$ cat src/rtl/axis_mm2s_downsizer.sv
// axis_mm2s_downsizer: splits each wide MM2S beat into two narrow AXI-Stream
// beats (lower half first). Halves with all-zero tkeep are dropped. A zero-keep
// beat carrying tlast becomes a single zero-keep tlast marker.
module axis_mm2s_downsizer #(
    parameter int unsigned SDATA_WIDTH = 256,
    parameter int unsigned MDATA_WIDTH = 128,
    parameter int unsigned KEEP_IN     = SDATA_WIDTH / 8,
    parameter int unsigned KEEP_OUT    = MDATA_WIDTH / 8,
    parameter int unsigned CNT_WIDTH   = 16
) (
    input  logic                   CLK,
    input  logic                   resetn,
    input  logic [SDATA_WIDTH-1:0] s_axis_mm2s_tdata,
    input  logic [KEEP_IN-1:0]     s_axis_mm2s_tkeep,
    input  logic                   s_axis_mm2s_tlast,
    input  logic                   s_axis_mm2s_tvalid,
    output logic                   s_axis_mm2s_tready,
    output logic [MDATA_WIDTH-1:0] m_axis_tdata,
    output logic [KEEP_OUT-1:0]    m_axis_tkeep,
    output logic                   m_axis_tlast,
    output logic                   m_axis_tvalid,
    input  logic                   m_axis_tready,
    output logic [CNT_WIDTH-1:0]   pkt_count
);

    localparam logic [1:0] StEmpty = 2'd0;
    localparam logic [1:0] StLow   = 2'd1;
    localparam logic [1:0] StHigh  = 2'd2;
    localparam logic [1:0] StNull  = 2'd3;

    localparam logic [CNT_WIDTH-1:0] CntOne = {{(CNT_WIDTH-1){1'b0}}, 1'b1};

    logic [1:0]             r_state;
    logic [1:0]             w_state_d;
    logic [SDATA_WIDTH-1:0] r_hold_data;
    logic [KEEP_IN-1:0]     r_hold_keep;
    logic                   r_hold_last;
    logic                   r_ready_en;
    logic [CNT_WIDTH-1:0]   r_pkt_count;

    logic                   w_hold_hi;
    logic                   w_in_lo;
    logic                   w_in_hi;
    logic [1:0]             w_load_state;
    logic                   w_m_hs;
    logic                   w_s_hs;
    logic                   w_final;

    assign w_hold_hi = |r_hold_keep[KEEP_IN-1:KEEP_OUT];
    assign w_in_lo   = |s_axis_mm2s_tkeep[KEEP_OUT-1:0];
    assign w_in_hi   = |s_axis_mm2s_tkeep[KEEP_IN-1:KEEP_OUT];

    // Output mux: EMPTY drives all zero so outputs are 0 during reset.
    always_comb begin
        m_axis_tdata  = '0;
        m_axis_tkeep  = '0;
        m_axis_tlast  = 1'b0;
        m_axis_tvalid = 1'b0;
        case (r_state)
            StLow: begin
                m_axis_tdata  = r_hold_data[MDATA_WIDTH-1:0];
                m_axis_tkeep  = r_hold_keep[KEEP_OUT-1:0];
                m_axis_tlast  = r_hold_last && !w_hold_hi;
                m_axis_tvalid = 1'b1;
            end
            StHigh: begin
                m_axis_tdata  = r_hold_data[SDATA_WIDTH-1:MDATA_WIDTH];
                m_axis_tkeep  = r_hold_keep[KEEP_IN-1:KEEP_OUT];
                m_axis_tlast  = r_hold_last;
                m_axis_tvalid = 1'b1;
            end
            StNull: begin
                m_axis_tlast  = 1'b1;
                m_axis_tvalid = 1'b1;
            end
            default: begin
                m_axis_tvalid = 1'b0;
            end
        endcase
    end

    assign w_m_hs  = m_axis_tvalid && m_axis_tready;
    // Last emitted half of the held beat leaves this cycle.
    assign w_final = w_m_hs && ((r_state == StHigh) || (r_state == StNull) ||
                                ((r_state == StLow) && !w_hold_hi));

    // m_tready -> s_tready is combinational so a new beat loads with no bubble.
    assign s_axis_mm2s_tready = r_ready_en && ((r_state == StEmpty) || w_final);
    assign w_s_hs             = s_axis_mm2s_tvalid && s_axis_mm2s_tready;
    assign pkt_count          = r_pkt_count;

    // State selected by the keep of an incoming beat.
    always_comb begin
        if (w_in_lo) begin
            w_load_state = StLow;
        end else if (w_in_hi) begin
            w_load_state = StHigh;
        end else if (s_axis_mm2s_tlast) begin
            w_load_state = StNull;
        end else begin
            w_load_state = StEmpty;
        end
    end

    // Next-state selection.
    always_comb begin
        w_state_d = r_state;
        if (w_s_hs) begin
            w_state_d = w_load_state;
        end else if (w_final) begin
            w_state_d = StEmpty;
        end else if (w_m_hs && (r_state == StLow)) begin
            w_state_d = StHigh;
        end
    end

    // State, holding register and ready enable.
    always_ff @(posedge CLK or negedge resetn) begin
        if (!resetn) begin
            r_state     <= StEmpty;
            r_hold_data <= '0;
            r_hold_keep <= '0;
            r_hold_last <= 1'b0;
            r_ready_en  <= 1'b0;
        end else begin
            r_state    <= w_state_d;
            r_ready_en <= 1'b1;
            if (w_s_hs) begin
                r_hold_data <= s_axis_mm2s_tdata;
                r_hold_keep <= s_axis_mm2s_tkeep;
                r_hold_last <= s_axis_mm2s_tlast;
            end
        end
    end

    // Packet counter: one per emitted tlast, wrapping.
    always_ff @(posedge CLK or negedge resetn) begin
        if (!resetn) begin
            r_pkt_count <= '0;
        end else if (w_m_hs && m_axis_tlast) begin
            r_pkt_count <= r_pkt_count + CntOne;
        end
    end

endmodule

$ cat config.mk
export PLATFORM = asap7
export DESIGN_NAME = axis_mm2s_downsizer
export DESIGN_NICKNAME = d
export VERILOG_FILES = /design/src/rtl/axis_mm2s_downsizer.sv
export SDC_FILE = /design/constraint.sdc
export NUM_CORES = 1
export LEC_CHECK = 0
export ABC_AREA = 1
export CAP_MARGIN = 20
export CORE_UTILIZATION = 30
export CORNER = TC
export CTS_CLUSTER_SIZE = 25
export DETAILED_ROUTE_END_ITERATION = 8
export DONT_BUFFER_PORTS = 1
export PLACE_DENSITY = 0.47
export SETUP_SLACK_MARGIN = 30.0
export SLEW_MARGIN = 0
export SYNTH_ARGS = -nofsm -noshare
export SYNTH_HDL_FRONTEND = slang
export SYNTH_SLANG_ARGS = --single-unit
$ cat constraint.sdc
# times in ps, capacitances in fF
create_clock -name CLK -period 810 [get_ports CLK]
set_clock_uncertainty 5 [all_clocks]
set_input_delay 0 -clock CLK [delete_from_list [all_inputs] [get_ports CLK]]
set_output_delay 0 -clock CLK [all_outputs]
set_load 3 [all_outputs]
### Word level (Yosys, flattened, before mapping)

Cells that the tools add are included.

| operators by class | value |
|---|---|
| $add $sub $neg | 1 |
| multiply operators | 0 |
| div/mod/pow operators | 0 |
| $lt $le $gt $ge | 0 |
| equality and inequality tests | 3 |
| shifts and indexed selects | 0 |
| mux-type cells | 10 |
| bitwise gates (word level) | 0 |
| reduce and logical (&&, ||, !) cells | 18 |

Operator list:

| operator | number |
|---|---|
| case mux 128 bit (2 select lines) | 1 |
| OR reduction 16 bit | 3 |
| case mux 16 bit (2 select lines) | 1 |
| adder 16 x 1 -> 16 bit (second input constant) | 1 |
| 2-to-1 mux 2 bit | 6 |
| logical AND 1 bit | 8 |
| == test 2 bit (second input constant) | 2 |
| logical OR 1 bit | 3 |
| case mux 1 bit (3 select lines) | 1 |
| nonzero test 3 bit | 1 |
| OR reduction 3 bit | 1 |
| == test 2 x 1 -> 1 bit (second input constant) | 1 |
| logical NOT 2 bit | 1 |
| logical NOT 1 bit | 1 |
| 2-to-1 mux 1 bit | 1 |

| word-level totals | value |
|---|---|
| bits in registers | 308 |
| bits in latches | 0 |
| memory bits (writable) | 0 |
| bits in read-only memories | 0 |
| output and inout port bits | 163 |
| word-level logic and storage cells | 38 |
| memories | 0 |

### Depth between registers and ports, before layout

| logic depth | value |
|---|---|
| depth in word-level cells | 9 |
| mapped depth | 12 |

### Worst setup path before layout

No wires, ideal clock.

| timing path | value |
|---|---|
| path type | register to register |
| start point | register r_state[1] |
| end point | register r_hold_data[226] |
| data arrival time | 319.9 ps |
| data required time | 778.1 ps |
| path slack | 458.2 ps |
| cell stages (with the launch flop) | 13 |
| path buffers | 4 |
| cell sequence | DFFASRHQNx1 INVx3 NOR2x2 NAND3x1 OAI21x1 NAND2x1 AOI21x1 BUFx3 AND2x4 BUFx6f BUFx6f BUFx6f OAI21x1 |

| on the way | value |
|---|---|
| longest elaborated chain between the ends | 8 |

RTL lines:

| element | line | text |
|---|---|---|
| start, declared | 33 | `logic [1:0] r_state;` |
| start signal, assigned | 120 | `r_state <= StEmpty;` |
| start signal, assigned | 126 | `r_state <= w_state_d;` |
| == test 2 bit / == test 2 x 1 -> 1 bit (equally long branches) | 59, 84, 85 |  |
| OR reduction 3 bit (no source line) | n/a |  |
| 2-to-1 mux 1 bit | 59 | `case (r_state)` |
| logical AND 1 bit | 82 | `assign w_m_hs = m_axis_tvalid && m_axis_tready;` |
| logical AND 1 bit | 84 | `assign w_final = w_m_hs && ((r_state == StHigh) \|\| (r_state == StNull) \|\|` |
| logical OR 1 bit * | 88 | `assign s_axis_mm2s_tready = r_ready_en && ((r_state == StEmpty) \|\| w_final);` |
| logical AND 1 bit * | 88 |  |
| logical AND 1 bit * | 89 | `assign w_s_hs = s_axis_mm2s_tvalid && s_axis_mm2s_tready;` |
| end signal, assigned | 129 | `r_hold_data <= s_axis_mm2s_tdata;` |
| end, declared | 35 | `logic [SDATA_WIDTH-1:0] r_hold_data;` |

Every way passes the cells marked *; elsewhere a longest branch is shown, timed or not.
A chain may end at the register's enable or synchronous reset.

### Worst setup path after layout

| timing path | value |
|---|---|
| start point | register r_state[1] |
| end point | register r_hold_data[100] |

| on the way | value |
|---|---|
| longest elaborated chain between the ends | 8 |

RTL lines:

| element | line | text |
|---|---|---|
| == test 2 bit / == test 2 x 1 -> 1 bit (equally long branches) | 59, 84, 85 |  |
| OR reduction 3 bit (no source line) | n/a |  |
| 2-to-1 mux 1 bit | 59 |  |
| logical AND 1 bit | 82 |  |
| logical AND 1 bit | 84 |  |
| logical OR 1 bit * | 88 |  |
| logical AND 1 bit * | 88 |  |
| net s_axis_mm2s_tready | 17 | `output logic s_axis_mm2s_tready,` |
| logical AND 1 bit * | 89 |  |

Mark *: on every way through the listed nets, which the timed path passes. The rest lies on a longest branch.

==> out/metrics.yaml <==
floorplanning:
  fp.dieArea_um2: 974.1
  start_util_pct: 30.39
  ios: 456
  floorplan.rows: 107
  core_um2: 842.4
  dieHeight_um: 31.21
  die_w_um: 31.21
worst_setup_path:
  crit_path_end_kind: "flip-flop"
  crit_required_ps: 892
  startpoint_type: "flip-flop"
  path_max_fanout: 95
  worst-setup-path-type: "reg2reg"
  worst-endpoint-arrival_ps: 666
clock_tree:
  cts_hold_buf: 421
  cts_buffer_depth: 3
  cts_setup_buffers: 0
  cts_tree: "done"
  clkSinkCount: 308
  insertion_delay_ps: 90
  h-tree-depth: 1
  root_buffer: "BUFx8"
  numCtsBuffers: 21
  cts.clk_slew.worst_paths_ps: 18
  cts_resized: 0
detailed_routing:
  dr.pass1.iters: 5
  drt-total-wl_um: 7041
  avgRoutedWirePerCell_um: 2.330
  drc: 0
  drtIter0Drc: 341
  vias: 19670
  ant_nets: 0
  routed_via_density: 6.510
synthesis:
  synth_top_area_share_pct: 45.61
  ys_warn_count: 1
  synth_area_leader_cell: "DFFASRHQNx1"
  seq_area_frac_synth_pct: 45.61
  synth.distinct_cells: 27
  ys_ff_latch: 308
  synth_area_leaders: "DFFASRHQNx1 46%, NAND3x1 18%, OAI21x1 13%"
  syn_avg_cell_area_um2: 0.1609
  syn_area_um2: 256.0
  syn-instance-count: 1591
cells_and_area:
  filler_cell_count: 4265
  finish.utilization_pct: 40.95
  drive_gt1_share_pct: 36.75
  nets: 3033
  final_common_cell: "BUFx2"
  area_delta_synth_final_pct: 34.75
  final_cell_mix: "927 x BUFx2, 316 x INVx1, 309 x TIEHIx1"
  n_antenna_cell: 0
place:
  port_buffers: 0
  place_congestion: 0.5502
  dp_hpwl_um: 4434
grt:
  grt_start_max_net_pins: 137
  grt_usage_pct: 8.014
  grt.overflow.total: 0
  grt_pass1_wl_um: 9872
  first_global_vias: 16260
timing:
  finalCritPeriodShare_pct: 72.07
  tightest_slew_ps: 263.0
  holdWs_ps: -40.17
  fmax_ghz: 1.713
  maxSlewViolCount: 0
  finalSetupTns_ps: 0
  rsz0062_at_grt: "false"
  hold_viol: 277
  setup_viol: 0
  period_needed_ps: 583.8
  slew_headroom_pct: 17.81
hold_path:
  hp-class: "in2reg"
flow_run:
  maxCapViolCount: 0
outcome:
  status: "finished with violations"
  violations: "negative hold slack"
power_and_ir_drop:
  powerDensity_nw_per_um2: 7404
  leakage_nw: 240.0
  ir_drop_mv: 2.946
-- stage by stage --
step | setup slack [ps] | area (µm²) | total power (W) | cells
4_1_cts | 266.8 | 306.7 | 0.002384 | 2514
6_report | 226.2 | 344.9 | 0.002554 | 3022
3_5_place_dp | 295.3 | 267.0 | 0.001842 | 2056
3_3_place_gp | 304.9 | 267.0 | 0.001832 | 2056
2_1_floorplan | 458.2 | 269.5 | 0.001751 | 1899
5_1_grt | 211.5 | 344.9 | 0.002660 | 3022
-- worst max-delay path: stages, from the launching register on --
cell         delay [ps]
DFFASRHQNx1          86
INVx3                23
NOR2x2               36
NAND3x1              36
OAI21x1              15
NAND2x1              24
AOI21x1              22
BUFx10               58
BUFx3                93
NAND3x1              32
BUFx2                27
OAI21x1              10
BUFx2                24
-- logic make-up after synthesis --
| family | count (synthesis) | share of synthesized area, % |
|---|---|---|
| other cells | 1 | 0.01709 |
| flops | 308 | 45.61 |
| buf+inv | 447 | 10.99 |
| xor+xnor | 16 | 1.002 |
| compound gates | 456 | 21.50 |
| simple gates | 363 | 20.88 |
-- layout make-up --
| class | count | area [µm²] | share of cell area [%] |
|---|---|---|---|
| Tie cell | 309 | 13.52 | 3.918 |
| Inverter | 317 | 13.89 | 4.028 |
| Sequential cell | 308 | 116.8 | 33.85 |
| Clock inverter | 4 | 0.6124 | 0.1775 |
| Multi-Input combinational cell | 835 | 111.1 | 32.20 |
| Tap cell | 268 | 7.815 | 2.266 |
| Timing Repair Buffer | 948 | 72.91 | 21.14 |
| Clock buffer | 33 | 8.369 | 2.426 |
-- layer usage --
layer  track usage (%)  part of all wire (%)  wire length (µm)  vias to the layer above
M1                   -                     -                 -                     7246
M2               17.51                    36              2530                    11040
M3               15.09                    48              3408                     1088
M4               4.056                    11               751                      302
M5               2.980                   5.0               351                        0
M6                   0                     0                 0                        0
M7                   0                     0                 0                        -
-- Yosys cell counts (all sizes together) --
cell         n
TIEHI        1
AND3         4
DFFASRHQN  308
AO21        11
OA21         3
OR3          1
BUF        130
NOR2        31
OAI21      295
AND2         5
AO31         1
AO22       144
NOR3         1
NAND3      293
AOI21        2
AND4         1
XOR2        16
INV        317
OR4          9
NAND2       18
-- worst paths after layout --
path                            slack [ps]                   from          endpoint  cells past startpoint
worst max-delay path                   226             r_state[1]  r_hold_data[100]                     12
worst min-delay path                   -40  s_axis_mm2s_tdata[91]   r_hold_data[91]                      5
worst max register to register         226             r_state[1]  r_hold_data[100]                     12
worst min register to register          67       r_hold_data[223]  r_hold_data[223]                      2
max in group asynchronous              625                 resetn  r_hold_data[143]                      8
min in group asynchronous               13                 resetn  r_hold_data[223]                      7
-- report_power, final --
part           internal [W]  switching (W)
Clock              0.000217       0.000175
Combinational      0.000527       0.000686
Sequential         0.000762       0.000186
-- sequential cells by signal, summed over array words and instances (netlist names) --
register and count:
r_hold_data 256, pkt_count 16, r_ready_en 1, r_state 2, r_hold_last 1, r_hold_keep 32
Note: power is estimated with default switching activity, not from simulation.
